[config.mk]
export PLATFORM = ihp-sg13g2
export DESIGN_NAME = io_rx_stream_writer
export DESIGN_NICKNAME = d
export VERILOG_FILES = /design/src/rtl/io_rx_stream_writer.sv
export SDC_FILE = /design/constraint.sdc
export NUM_CORES = 1
export LEC_CHECK = 0
export ABC_CLOCK_PERIOD_IN_PS = 1900
export BUFFER_PORTS_ARGS = -buffer_cell sg13g2_buf_2
export CAP_MARGIN = 5
export CORE_UTILIZATION = 46
export CTS_CLUSTER_SIZE = 6
export DETAILED_ROUTE_END_ITERATION = 12
export HOLD_SLACK_MARGIN = 0.06
export PLACE_DENSITY = 0.7
export SLEW_MARGIN = 30
export SYNTH_ARGS = -nofsm -noshare
export SYNTH_HDL_FRONTEND = slang
export SYNTH_SLANG_ARGS = --single-unit
[constraint.sdc]
create_clock -name clk -period 1.9 [get_ports clk]
set_clock_uncertainty 0.05 [all_clocks]
set_input_delay 0.38 -clock clk [delete_from_list [all_inputs] [get_ports clk]]
set_output_delay 0.38 -clock clk [all_outputs]
set_load 0.005 [all_outputs]
[src/rtl/io_rx_stream_writer.sv]
// io_rx_stream_writer
// Streaming image loader: accepts pixel beats over a valid/ready handshake
// and writes each one into the image SRAM in raster order, channel fastest.
// A frame is started with start (dimensions latched at that moment),
// cancelled with abort, and completion is signalled by a one-cycle done.
//
// Ports:
//   clk, rstn           clock, asynchronous active-low reset
//   start, abort        frame control (abort wins over start)
//   nrows, ncols        last row / column index of the frame
//   s_valid, s_data     input stream beat
//   s_ready             writer accepts a beat this cycle
//   busy                frame in progress
//   done                one-cycle pulse alongside the final SRAM write
//   overflow            sticky: a beat was offered while idle and dropped
//   sram_*              image SRAM write port (one cycle after accept)
module io_rx_stream_writer #(
    parameter int DATA_W = 8,
    parameter int ROW_W  = 8,
    parameter int COL_W  = 8,
    parameter int NCH    = 1,
    localparam int CH_W  = (NCH > 1) ? $clog2(NCH) : 1
) (
    input  logic              clk,
    input  logic              rstn,
    input  logic              start,
    input  logic              abort,
    input  logic [ROW_W-1:0]  nrows,
    input  logic [COL_W-1:0]  ncols,
    input  logic              s_valid,
    input  logic [DATA_W-1:0] s_data,
    output logic              s_ready,
    output logic              busy,
    output logic              done,
    output logic              overflow,
    output logic              sram_sense_en,
    output logic              sram_we,
    output logic [ROW_W-1:0]  sram_row,
    output logic [COL_W-1:0]  sram_col,
    output logic [CH_W-1:0]   sram_ch,
    output logic [DATA_W-1:0] sram_din
);

    typedef enum logic [1:0] {
        ST_IDLE = 2'd0,
        ST_RUN  = 2'd1,
        ST_LAST = 2'd2
    } state_t;

    localparam logic [CH_W-1:0] CH_LAST = CH_W'(NCH - 1);

    state_t              state_r;
    state_t              state_s;
    logic [ROW_W-1:0]    nrows_r;
    logic [COL_W-1:0]    ncols_r;
    logic [ROW_W-1:0]    row_r;
    logic [COL_W-1:0]    col_r;
    logic [CH_W-1:0]     ch_r;
    logic                s_ready_r;
    logic                busy_r;
    logic                done_r;
    logic                overflow_r;
    logic                we_r;
    logic [ROW_W-1:0]    wrow_r;
    logic [COL_W-1:0]    wcol_r;
    logic [CH_W-1:0]     wch_r;
    logic [DATA_W-1:0]   wdin_r;
    logic                accept_s;
    logic                final_s;
    logic                launch_s;

    // Handshake decode and next-state selection.
    always_comb begin
        accept_s = s_valid && s_ready_r;
        final_s  = accept_s && (ch_r == CH_LAST) && (col_r == ncols_r) && (row_r == nrows_r);
        launch_s = (state_r == ST_IDLE) && start && !abort;
        state_s  = state_r;
        case (state_r)
            ST_IDLE: begin
                if (launch_s) begin
                    state_s = ST_RUN;
                end else begin
                    state_s = ST_IDLE;
                end
            end
            ST_RUN: begin
                if (abort) begin
                    state_s = ST_IDLE;
                end else if (final_s) begin
                    state_s = ST_LAST;
                end else begin
                    state_s = ST_RUN;
                end
            end
            ST_LAST: begin
                state_s = ST_IDLE;
            end
            default: begin
                state_s = ST_IDLE;
            end
        endcase
    end

    // State register and status outputs, registered from the next state.
    always_ff @(posedge clk or negedge rstn) begin
        if (!rstn) begin
            state_r    <= ST_IDLE;
            s_ready_r  <= 1'b0;
            busy_r     <= 1'b0;
            done_r     <= 1'b0;
            overflow_r <= 1'b0;
        end else begin
            state_r   <= state_s;
            s_ready_r <= (state_s == ST_RUN);
            busy_r    <= (state_s != ST_IDLE);
            // An aborted final beat is still written but never reported as done.
            done_r    <= final_s && !abort;
            if (launch_s) begin
                overflow_r <= 1'b0;
            end else if ((state_r == ST_IDLE) && s_valid) begin
                overflow_r <= 1'b1;
            end
        end
    end

    // Frame dimension latch and raster address counters.
    always_ff @(posedge clk or negedge rstn) begin
        if (!rstn) begin
            nrows_r <= '0;
            ncols_r <= '0;
            row_r   <= '0;
            col_r   <= '0;
            ch_r    <= '0;
        end else if (abort) begin
            row_r <= '0;
            col_r <= '0;
            ch_r  <= '0;
        end else if (launch_s) begin
            nrows_r <= nrows;
            ncols_r <= ncols;
            row_r   <= '0;
            col_r   <= '0;
            ch_r    <= '0;
        end else if (accept_s) begin
            // Equality on last indices lets full-range dimensions wrap cleanly.
            if (ch_r == CH_LAST) begin
                ch_r <= '0;
                if (col_r == ncols_r) begin
                    col_r <= '0;
                    row_r <= row_r + ROW_W'(1);
                end else begin
                    col_r <= col_r + COL_W'(1);
                end
            end else begin
                ch_r <= ch_r + CH_W'(1);
            end
        end
    end

    // Write stage: an accepted beat is presented to the SRAM for exactly one cycle.
    always_ff @(posedge clk or negedge rstn) begin
        if (!rstn) begin
            we_r   <= 1'b0;
            wrow_r <= '0;
            wcol_r <= '0;
            wch_r  <= '0;
            wdin_r <= '0;
        end else begin
            we_r <= accept_s;
            if (accept_s) begin
                wrow_r <= row_r;
                wcol_r <= col_r;
                wch_r  <= ch_r;
                wdin_r <= s_data;
            end
        end
    end

    assign s_ready       = s_ready_r;
    assign busy          = busy_r;
    assign done          = done_r;
    assign overflow      = overflow_r;
    assign sram_sense_en = 1'b1;
    assign sram_we       = we_r;
    assign sram_row      = wrow_r;
    assign sram_col      = wcol_r;
    assign sram_ch       = wch_r;
    assign sram_din      = wdin_r;

endmodule
== Word level (Yosys, flattened, before mapping) ==
Cells that the tools add are included.
Word-level totals
  bits in registers: 65
  output and inout bits: 31
Operators by class
  bitwise gates (word level): 2
  $add $sub $neg: 3
  eq/ne operators: 5
  reduce and logical (&&, ||, !) cells: 17
  muxes and demuxes: 20
Operator list (count)
  $mux W8: 10
  $add A8 B1 Y8 const B: 2
  $eq A8 B8 Y1: 2
  $logic_and A1 B1 Y1: 8
  $mux W1: 7
  $reduce_bool A3 Y1: 2
  $eq A2 B1 Y1 const B: 2
  $mux W2: 2
  $pmux W2 S2: 1
  $reduce_and A2 Y1: 2
  $reduce_bool A2 Y1: 2
  $ne A3 B2 Y1 const B: 1
  $reduce_and A3 Y1: 1
  $logic_not A2 Y1: 1
  $not A1 Y1: 2
  $add A1 B1 Y1 const B: 1
  $logic_not A1 Y1: 1

== Logic depth before layout (Yosys ltp) ==
Gate-level depths: netlist of run 1.
  word-level depth: 8
  depth in mapped cells: 6
  gate-level depth less buffers: 6

== Least setup slack after synthesis of run 1 ==
Ideal clock, no wire load.
  kind: in2reg
  start: in s_valid
  end: reg state_r[0]
  data arrival time: 1.161 ns
  setup slack: 0.570 ns
  data required time: 1.731 ns
  stages on the path: 6
  buffers on the path: 0
  path through: nand2_1 > inv_2 > nand3_1 > nor3_2 > nand3_1 > a21o_1
Between the ends
  word-level cells in the longest chain between the ends: 7
RTL lines
  start, declared: RTL line 30  | input logic s_valid,
  $logic_and A1 B1 Y1: RTL line 74  | accept_s = s_valid && s_ready_r;
  $logic_and A1 B1 Y1 (3 in series): RTL line 75  | final_s = accept_s && (ch_r == CH_LAST) && (col_r == ncols_r) && (row_r == nrows_r);
  $mux W2: RTL line 89  | end else if (final_s) begin
  $mux W2: RTL line 87  | if (abort) begin
  $pmux W2 S2: RTL line 78  | case (state_r)
  via state_s[0]: RTL line 53  | state_t state_s;
  end signal, assigned: RTL line 113  | state_r <= state_s;
  end, declared: RTL line 52  | state_t state_r;
The timed path passes the listed nets, and every way through them passes these cells.
A chain may end at the register's enable or synchronous reset.

== Final worst setup path of run 1 ==
  start: reg col_r[0]
  end: reg row_r[3]
Between the ends
  word-level cells in the longest chain between the ends: 3
RTL lines
  start, declared: RTL line 57  | logic [COL_W-1:0] col_r;
  start signal, assigned: RTL line 152  | col_r <= col_r + COL_W'(1);
  $eq A8 B8 Y1: RTL line 148  | if (col_r == ncols_r) begin
  $reduce_bool A3 Y1 (no line)
  $reduce_and A3 Y1 (no line)
  end signal, assigned: RTL line 150  | row_r <= row_r + ROW_W'(1);
  end, declared: RTL line 56  | logic [ROW_W-1:0] row_r;
Every way passes these cells.

==> results of run 1 <==
[where the power goes]
| part | internal, mW | switching [mW] |
|---|---|---|
| clock | 0.636 | 0.350 |
| combinational | 0.151 | 0.105 |
| sequential | 1.93 | 0.0490 |
| total | 2.71 | 0.504 |
[worst max-delay path, stage by stage (launching register included)]
cell and delay, ns:
dfrbpq_1 0.27, xnor2_1 0.13, nand4_1 0.32, nor3_2 0.17
buf_1 0.17, nand3_1 0.12, a21oi_1 0.10
[through the flow]
step | hold slack (ns) | util | worst slack (ns) | instance area [µm²]
after floorplan | 0.219 | - | 0.570 | 5020
after global placement | 0.225 | 0.527 | 0.418 | 5600
after detailed placement | 0.225 | 0.527 | 0.360 | 5600
after CTS | 0.154 | 0.565 | 0.448 | 6000
after global routing | 0.150 | 0.565 | 0.272 | 6000
final | 0.160 | 0.565 | 0.446 | 6000
[cell usage after synthesis (all sizes together), types with 6 or more instances]
| cell | count | area (µm²) |
|---|---|---|
| a21o | 8 | 102 |
| a21oi | 10 | 90.7 |
| buf | 11 | 81.6 |
| dfrbpq | 62 | 3040 |
| inv | 6 | 34.5 |
| mux2 | 36 | 655 |
| nand2 | 18 | 131 |
| nor2 | 14 | 102 |
| nor4 | 7 | 76.2 |
| o21ai | 6 | 54.4 |
| xnor2 | 15 | 218 |
| xor2 | 9 | 131 |
[metal layers]
| metal | wire, µm | vias to the layer above | track usage |
|---|---|---|---|
| Metal4 | 23 | 0 | 0 |
| Metal5 | 0 | - | 0 |
| Metal2 | 4000 | 800 | 0.137 |
| Metal1 | - | 1008 | - |
| Metal3 | 3880 | 12 | 0.108 |
[flip-flops by register name, summed over array words and instances, names as in the netlist, 2 cells and up]
| signal | count |
|---|---|
| sram_col | 8 |
| state_r | 2 |
| ncols_r | 8 |
| row_r | 8 |
| nrows_r | 8 |
| sram_row | 8 |
| col_r | 8 |
| sram_din | 8 |
[kinds of logic (layout without fill, tap and decap cells)]
logic type,count (synthesis),after routing,share of synthesized area
muxes,36,36,0.131
buffers and inverters,17,102,0.0231
xor gates and xnor gates,24,24,0.0694
and+or+nand+nor,66,66,0.119
AOI/OAI and AO/OA,24,24,0.0492
DFF,62,62,0.605
other,2,2,0.00289
[layout make-up]
type	instances	area share
clock inverter	2	0.00181
clock buffer	17	0.0653
sequential	62	0.506
inverter	6	0.00574
multi-input combinational	150	0.308
timing repair buffer	77	0.111
tie	2	0.00242
[how the worst max path moves through the flow]
stage | from | to | slack (ns) | depth (start not counted)
floorplan | s_valid | state_r[0] | 0.57 | 6
global placement | s_valid | row_r[1] | 0.42 | 8
detailed placement | s_valid | row_r[3] | 0.36 | 8
CTS | col_r[3] | row_r[6] | 0.45 | 6
global route | col_r[3] | row_r[3] | 0.27 | 6
finish | col_r[0] | row_r[3] | 0.45 | 6
[placed cells by master (no fill, tap or decap), drive strengths merged, types with 5 or more instances in the layout]
| cell | count |
|---|---|
| buf | 94 |
| dfrbpq | 62 |
| mux2 | 36 |
| nand2 | 18 |
| xnor2 | 15 |
| nor2 | 14 |
| a21oi | 10 |
| xor2 | 9 |
| a21o | 8 |
| inv | 8 |
| nor4 | 7 |
| o21ai | 6 |
| nand3 | 5 |
| nor3 | 5 |
==> results.toml, run 1 <==
[layout]
area_growth_syn_to_layout_pct = 19.6
final_cells = 316
fill_cells = 571
multiInputGateArea_um2 = 1850
drive_gt1_frac = 0.247
final_nets = 345
regArea_um2 = 3040
antenna_cells = 0

[clocking]
cts.path.max_buffers = 2
cts.clk_slew.worst_paths_ns = 0.03
post_cts_resized = 0
clkSinkCount = 62
cts_tree = "done"
ctsHoldBuffers = 0
clk_root_buffer_cell = "buf_4"
postCtsSetupRepairBufs = 0
cts_buffers = 17
clk_latency_ns = 0.33
cts_max_level = 4

[sta]
worstMarginPinSlew_ns = 0.361
hold_viol_final = 0
period_minus_slack_ns = 1.45
setup_violations = 0
relSlewSlack = 0.856
drv_slew = 0
rsz0062_at_grt = "no"
fanout_violations = 1
fmax_mhz = 688
post-route-period-util = 0.766
fin_tns_setup_ns = 0

[status]
status = "complete, but fails checks"
violations = "max-fanout violations"

[floorplan]
rows = 27
dieWidth_um = 139
initial_core_util = 0.472
io_pins = 60
coreArea_um2 = 10600
die_h_um = 139
die_area_um2 = 19400
tap_cells = 0

[placed_design]
hpwl_um = 6160
place_congestion = 0.507
placed_cells = 297
portBuffers = 57

[setup_path]
crit_path_max_fanout = 8
r2r-end = "row_r[3]"
worst-setup-path-type = "flop to flop"
timing.rr.start = "col_r[0]"
cp-end-kind = "flop"
required_ns = 2.05
cp.arrival_ns = 1.61
reg2regPathDepth = 6
rrSetupSlack_ns = 0.45
start_kind = "flop"

[global_routing]
grt_overflow_total = 0
grt_pass1_vias = 2027
grt_pass1_wl_um = 12800
antenna_found_initial = 0
grt_usage = 0.0607
grt_max_degree = 17

[route]
ant_nets = 0
drtIter0Drc = 81
drtPass1Iterations = 4
routedWlPerCell_um = 25.0
vias_per_cell = 5.76
route.detailed.drc = 0
wirelength_um = 7900
dr_total_vias = 1820

[pwr]
p_leak_nw = 325
powerDensity_nw_per_um2 = 536
vdd_drop_max_mv = 3.70
p_total_mw = 3.22

[worst_hold_path]
hold_end = "done"
holdCritPathClass = "input pin to flop"
min_path_cells = 2
worstHoldStart = "abort"

[yosys]
ys_warn_count = 1
syn_area_per_cell_um2 = 21.7
ys.flop_type = "dfrbpq_1"
synthesis.nets = 260
yosysSeqAreaShare = 0.605
synthesis.area_um2 = 5020
yosysUniqueCellTypes = 27
syn_inst = 231
synth-seq-cells = 62

[job]
maxCapViolations = 0
Power figures use the tool's default switching activity.
==> run 2: changes to the inputs <==
--- a/config.mk
+++ b/config.mk
@@ -5,7 +5,8 @@
 export SDC_FILE = /design/constraint.sdc
 export NUM_CORES = 1
 export LEC_CHECK = 0
-export ABC_CLOCK_PERIOD_IN_PS = 1900
+export ABC_AREA = 1
+export ABC_CLOCK_PERIOD_IN_PS = 1390
 export BUFFER_PORTS_ARGS = -buffer_cell sg13g2_buf_2
 export CAP_MARGIN = 5
 export CORE_UTILIZATION = 46
==> constraint.sdc (replaced) <==
create_clock -name clk -period 1.39 [get_ports clk]
set_clock_uncertainty 0.05 [all_clocks]
set_input_delay 0.278 -clock clk [delete_from_list [all_inputs] [get_ports clk]]
set_output_delay 0.278 -clock clk [all_outputs]
set_load 0.005 [all_outputs]
==> results.toml, run 2 <==
[status]
status = "complete, but fails checks"
violations = "max-fanout violations"

[clocking]
postCtsSetupRepairBufs = 0
clkSinkCount = 62
clk_root_buffer_cell = "buf_4"
cts_tree = "done"
clk_latency_ns = 0.33
cts_max_level = 4
cts.clk_slew.worst_paths_ns = 0.03
cts.path.max_buffers = 2
cts_buffers = 17

[yosys]
synthTopCellsByCount = "dfrbpq_1, nand2_1, mux2_1"
synthesis.nets = 296
yosysSeqAreaShare = 0.602
syn_inst = 267
synth-seq-cells = 62
synth.area.top_cells = "dfrbpq_1, mux2_1, nand2_1"
post-synth-top-area-fraction = 0.602
yosysUniqueCellTypes = 24
ys.flop_type = "dfrbpq_1"
yosysTopAreaCell = "dfrbpq_1"
yosysMostFrequentCell = "dfrbpq_1"
syn_area_per_cell_um2 = 18.9
ys_warn_count = 1
synthesis.area_um2 = 5050

[setup_path]
critical_path.max_stage_delay_ns = 0.22
start_kind = "flop"
rrSetupSlack_ns = 0.18
cp.arrival_ns = 1.38
timing.rr.start = "state_r[0]"
r2r-end = "row_r[7]"
worst-setup-path-type = "flop to flop"
required_ns = 1.56
crit_path_max_fanout = 8
cp_slowest_cell = "dfrbpq_1"
reg2regPathDepth = 8
cpMostUsedCell = "nor2_2"
crit_chain = "nor2_2, a21oi_2, inv_1, a21oi_1, nor2_2, buf_1, nand3_1, nand2_1"
cp-end-kind = "flop"

[route]
dr_total_vias = 2037
ant_nets = 0
wl_metal2_um = 4270
metal3_length_um = 4160
wirelength_um = 8530
route.detailed.drc = 0
vias_per_cell = 5.49
routedWlPerCell_um = 23.0
route.metal4.wl_um = 112
drtIter0Drc = 104
drtPass1Iterations = 4

[global_routing]
grt_usage = 0.0628
grt_pass1_wl_um = 13200
grt_pass1_vias = 2105
grt_overflow_total = 0
antenna_found_initial = 0
grt_max_degree = 17

[worst_hold_path]
holdCritPathClass = "input pin to flop"
min_path_cells = 2
worstHoldStart = "nrows[5]"
hold_end = "nrows_r[5]"

[layout]
layout_commonest_cell = "buf_2"
final_util = 0.593
antenna_cells = 0
final_cells = 371
drive_gt1_frac = 0.251
layout_common_cells = "buf_2, dfrbpq_1, nand2_1, mux2_1, nor2_1"
final_nets = 400
area_growth_syn_to_layout_pct = 24.9

[pwr]
p_clk_frac = 0.288
p_sw_mw = 0.804
internal-power_mw = 3.89
power_frac_seq = 0.605
pwr-share-comb = 0.107
p_leak_nw = 316
vdd_drop_max_mv = 10.7
p_sw_frac = 0.171
powerDensity_nw_per_um2 = 744

[placed_design]
portBuffers = 57
pre_cts_slack_ns = 0.169
hpwl_um = 6710
placed_cells = 338
place_congestion = 0.502

[sta]
hold_viol_final = 0
fanout_violations = 1
setup_ws_ns = 0.175
holdWs_ns = 0.0870
relSlewSlack = 0.912
rsz0062_at_grt = "no"
setup_violations = 0
fmax_mhz = 823
period_minus_slack_ns = 1.21
post-route-period-util = 0.874
fin_tns_setup_ns = 0
worstMarginPinSlew_ns = 0.220
drv_slew = 0

[floorplan]
coreArea_um2 = 10600
dieWidth_um = 140
die_area_um2 = 19500
rows = 27
initial_core_util = 0.475
io_pins = 60
die_h_um = 140
tap_cells = 0

[job]
maxCapViolations = 0
==> run 2: cell count changes after synthesis, moves of 4 or more <==
cell / before / now
nor2_1: 14 / 25
mux2_1: 35 / 26
nor4_1: 7 / 0
xor2_1: 9 / 1
nand2_1: 18 / 46
a21o_1: 8 / 0
nand2_2: 0 / 4
o21ai_1: 6 / 24
inv_1: 5 / 21
buf_1: 10 / 5
==> run 2: area by class of cell <==
| type | instances | area (µm²) |
|---|---|---|
| clock inverters | 2 | 10.9 |
| multi-input cells | 172 | 1790 |
| fillers | 536 | 4320 |
| inverters | 22 | 125 |
| tie cells | 2 | 14.5 |
| clock buffers | 17 | 392 |
| flip-flops and latches | 62 | 3040 |
| repair buffers | 94 | 938 |
==> run 2: critical path: cells and delay by family, from the launching register on <==
kind	cells	cell delay [ns]
AO/OA/AOI/OAI	2	0.22
buffers and inverters	2	0.25
AND/OR/NAND/NOR	4	0.35
flip-flops	1	0.22
==> run 2: repair_timing <==
action / 4_1_cts / 5_1_grt
endpoints found under the hold margin: 3 / 11
hold buffers: 3 / 11
setup endpoints to repair: 0 / 0
resized for setup: 0 / 0
==> run 2: logic make-up after synthesis <==
kind of cell | after synthesis | share of synthesized area
AOI/OAI and AO/OA | 33 | 0.0607
xor gates and xnor gates | 15 | 0.0431
buffers and inverters | 31 | 0.0413
DFF | 62 | 0.602
muxes | 26 | 0.0934
other | 2 | 0.00287
and+or+nand+nor | 98 | 0.157
==> run 2: worst max-delay path by stage <==
stage	startpoint	to	slack (ns)	depth (start not counted)
floorplan	s_valid	state_r[1]	0.37	7
global placement	abort	row_r[7]	0.19	8
detailed placement	abort	row_r[7]	0.17	8
CTS	state_r[0]	row_r[7]	0.18	8
global route	state_r[0]	row_r[2]	0.07	8
finish	state_r[0]	row_r[7]	0.18	8
==> run 2: stage by stage <==
step                total power [mW]  instance area, µm²
floorplan                       3.13                5050
global placement                3.34                5680
detailed placement              3.35                5680
CTS                             4.72                6130
global route                    4.89                6310
finish                          4.69                6310
==> run 2: power groups by stage <==
stage	logic (mW)	registers, mW	clock network [mW]
3_5_place_dp	0.481	2.87	0
2_1_floorplan	0.286	2.84	0
6_report	0.500	2.84	1.35
5_1_grt	0.555	2.87	1.46
3_3_place_gp	0.476	2.86	0
4_1_cts	0.490	2.85	1.38
==> run 2: layer usage <==
| layer | vias to the layer above | share of wire | track usage |
|---|---|---|---|
| Metal5 | - | 0 | 0 |
| Metal4 | 0 | 0.013 | 0.000958 |
| Metal2 | 889 | 0.50 | 0.145 |
| Metal1 | 1125 | - | - |
| Metal3 | 23 | 0.49 | 0.109 |
==> run 3: changes to the inputs <==
--- a/config.mk
+++ b/config.mk
@@ -14,6 +14,7 @@
 export DETAILED_ROUTE_END_ITERATION = 12
 export HOLD_SLACK_MARGIN = 0.06
 export PLACE_DENSITY = 0.7
+export RECOVER_POWER = 25
 export SLEW_MARGIN = 30
 export SYNTH_ARGS = -nofsm -noshare
 export SYNTH_HDL_FRONTEND = slang
==> results.toml, run 3 (synthesized netlist as in run 2, its figures left out) <==
[global_routing]
grt_max_degree = 17
grt_overflow_total = 0
grt_pass1_vias = 2105
grt_pass1_wl_um = 13200
antenna_found_initial = 0
grt_usage = 0.0628

[floorplan]
die_h_um = 140
die_area_um2 = 19500
io_pins = 60
dieWidth_um = 140
tap_cells = 0
initial_core_util = 0.475
coreArea_um2 = 10600
rows = 27

[sta]
fanout_violations = 1
drv_slew = 0
period_minus_slack_ns = 1.21
worstMarginPinSlew_ns = 0.224
post-route-period-util = 0.873
hold_viol_final = 0
fin_tns_setup_ns = 0
fmax_mhz = 824
relSlewSlack = 0.911
setup_violations = 0
holdWs_ns = 0.0870
rsz0062_at_grt = "no"

[clocking]
cts_max_level = 4
cts_tree = "done"
cts_buffers = 17
cts.path.max_buffers = 2
cts.clk_slew.worst_paths_ns = 0.03
clkSinkCount = 62
post_cts_resized = 0
clk_root_buffer_cell = "buf_4"
clk_latency_ns = 0.33
postCtsSetupRepairBufs = 0
ctsHoldBuffers = 3

[pwr]
internal-power_mw = 3.89
p_leak_nw = 317
p_sw_frac = 0.171
p_sw_mw = 0.803
vdd_drop_max_mv = 10.7
pwr-share-comb = 0.106
powerDensity_nw_per_um2 = 746
p_clk_frac = 0.288
power_frac_seq = 0.606

[placed_design]
place_congestion = 0.502
hpwl_um = 6710
portBuffers = 57

[layout]
final_nets = 400
fill_cells = 540
area_growth_syn_to_layout_pct = 24.5
layout_common_cells = "dfrbpq_1, buf_2, nand2_1, mux2_1, nor2_1"
layout_commonest_cell = "dfrbpq_1"
antenna_cells = 0
drive_gt1_frac = 0.235

[setup_path]
crit_path_max_fanout = 8
worst-setup-path-type = "flop to flop"
rrSetupSlack_ns = 0.18
start_kind = "flop"
cp.arrival_ns = 1.38
reg2regPathDepth = 8
cp-end-kind = "flop"
required_ns = 1.56

[route]
dr_total_vias = 2027
routedWlPerCell_um = 23.0
vias_per_cell = 5.46
route.detailed.drc = 0
ant_nets = 0
drtPass1Iterations = 4
wirelength_um = 8530
drtIter0Drc = 117

[worst_hold_path]
holdCritPathClass = "input pin to flop"
min_path_cells = 2

[job]
maxCapViolations = 0

[status]
violations = "max-fanout violations"
status = "complete, but fails checks"
==> run 3: cell types whose count changed in the layout (fill, tap and decap cells not counted) <==
cell,change
buf_1,+6
buf_2,-4
buf_4,-2
==> run 3: per-layer routing <==
| layer | wire (µm) | GRT usage | vias up |
|---|---|---|---|
| Metal1 | - | - | 1124 |
| Metal2 | 4290 | 0.145 | 884 |
| Metal3 | 4150 | 0.109 | 19 |
| Metal4 | 99 | 0.000958 | 0 |
| Metal5 | 0 | 0 | - |
==> run 3: worst paths after layout <==
check	end	startpoint
max	row_r[7]	state_r[0]
min	nrows_r[5]	nrows[5]
max reg2reg	row_r[7]	state_r[0]
min reg2reg	sram_row[7]	sram_row[7]
max in group asynchronous	ncols_r[1]	rstn
min in group asynchronous	sram_col[3]	rstn
==> run 3: per-stage QoR <==
stage | util | cells | setup slack [ns] | cell area [µm²] | total power [mW]
after CTS | 0.576 | 360 | 0.183 | 6130 | 4.72
after detailed placement | 0.534 | 338 | 0.169 | 5680 | 3.35
final | 0.591 | 371 | 0.176 | 6290 | 4.69
after global placement | 0.534 | 338 | 0.191 | 5680 | 3.34
after global routing | 0.591 | 371 | 0.0652 | 6290 | 4.88
after floorplan | - | 267 | 0.369 | 5050 | 3.13
==> run 3: final cells by class <==
type                            count  area (µm²)  area share
Clock inverter                      2        10.9     0.00173
Timing Repair Buffer               94         916       0.146
Inverter                           22         125      0.0199
Multi-Input combinational cell    172        1790       0.285
Sequential cell                    62        3040       0.483
Clock buffer                       17         392      0.0624
Tie cell                            2        14.5     0.00231
==> run 3: critical path, cell delays in order (launching register included) <==
cell and delay, ns:
dfrbpq_1 0.22, nor2_2 0.11, a21oi_2 0.15, inv_1 0.11
a21oi_1 0.07, nor2_2 0.11, buf_1 0.14, nand3_1 0.09
nand2_1 0.04
==> run 3: power groups by stage <==
stage / Sequential [mW] / Clock [mW] / Combinational [mW]
6_report: 2.84 / 1.35 / 0.496
5_1_grt: 2.87 / 1.46 / 0.552
4_1_cts: 2.85 / 1.38 / 0.490
3_5_place_dp: 2.87 / 0 / 0.481
3_3_place_gp: 2.86 / 0 / 0.476
2_1_floorplan: 2.84 / 0 / 0.286
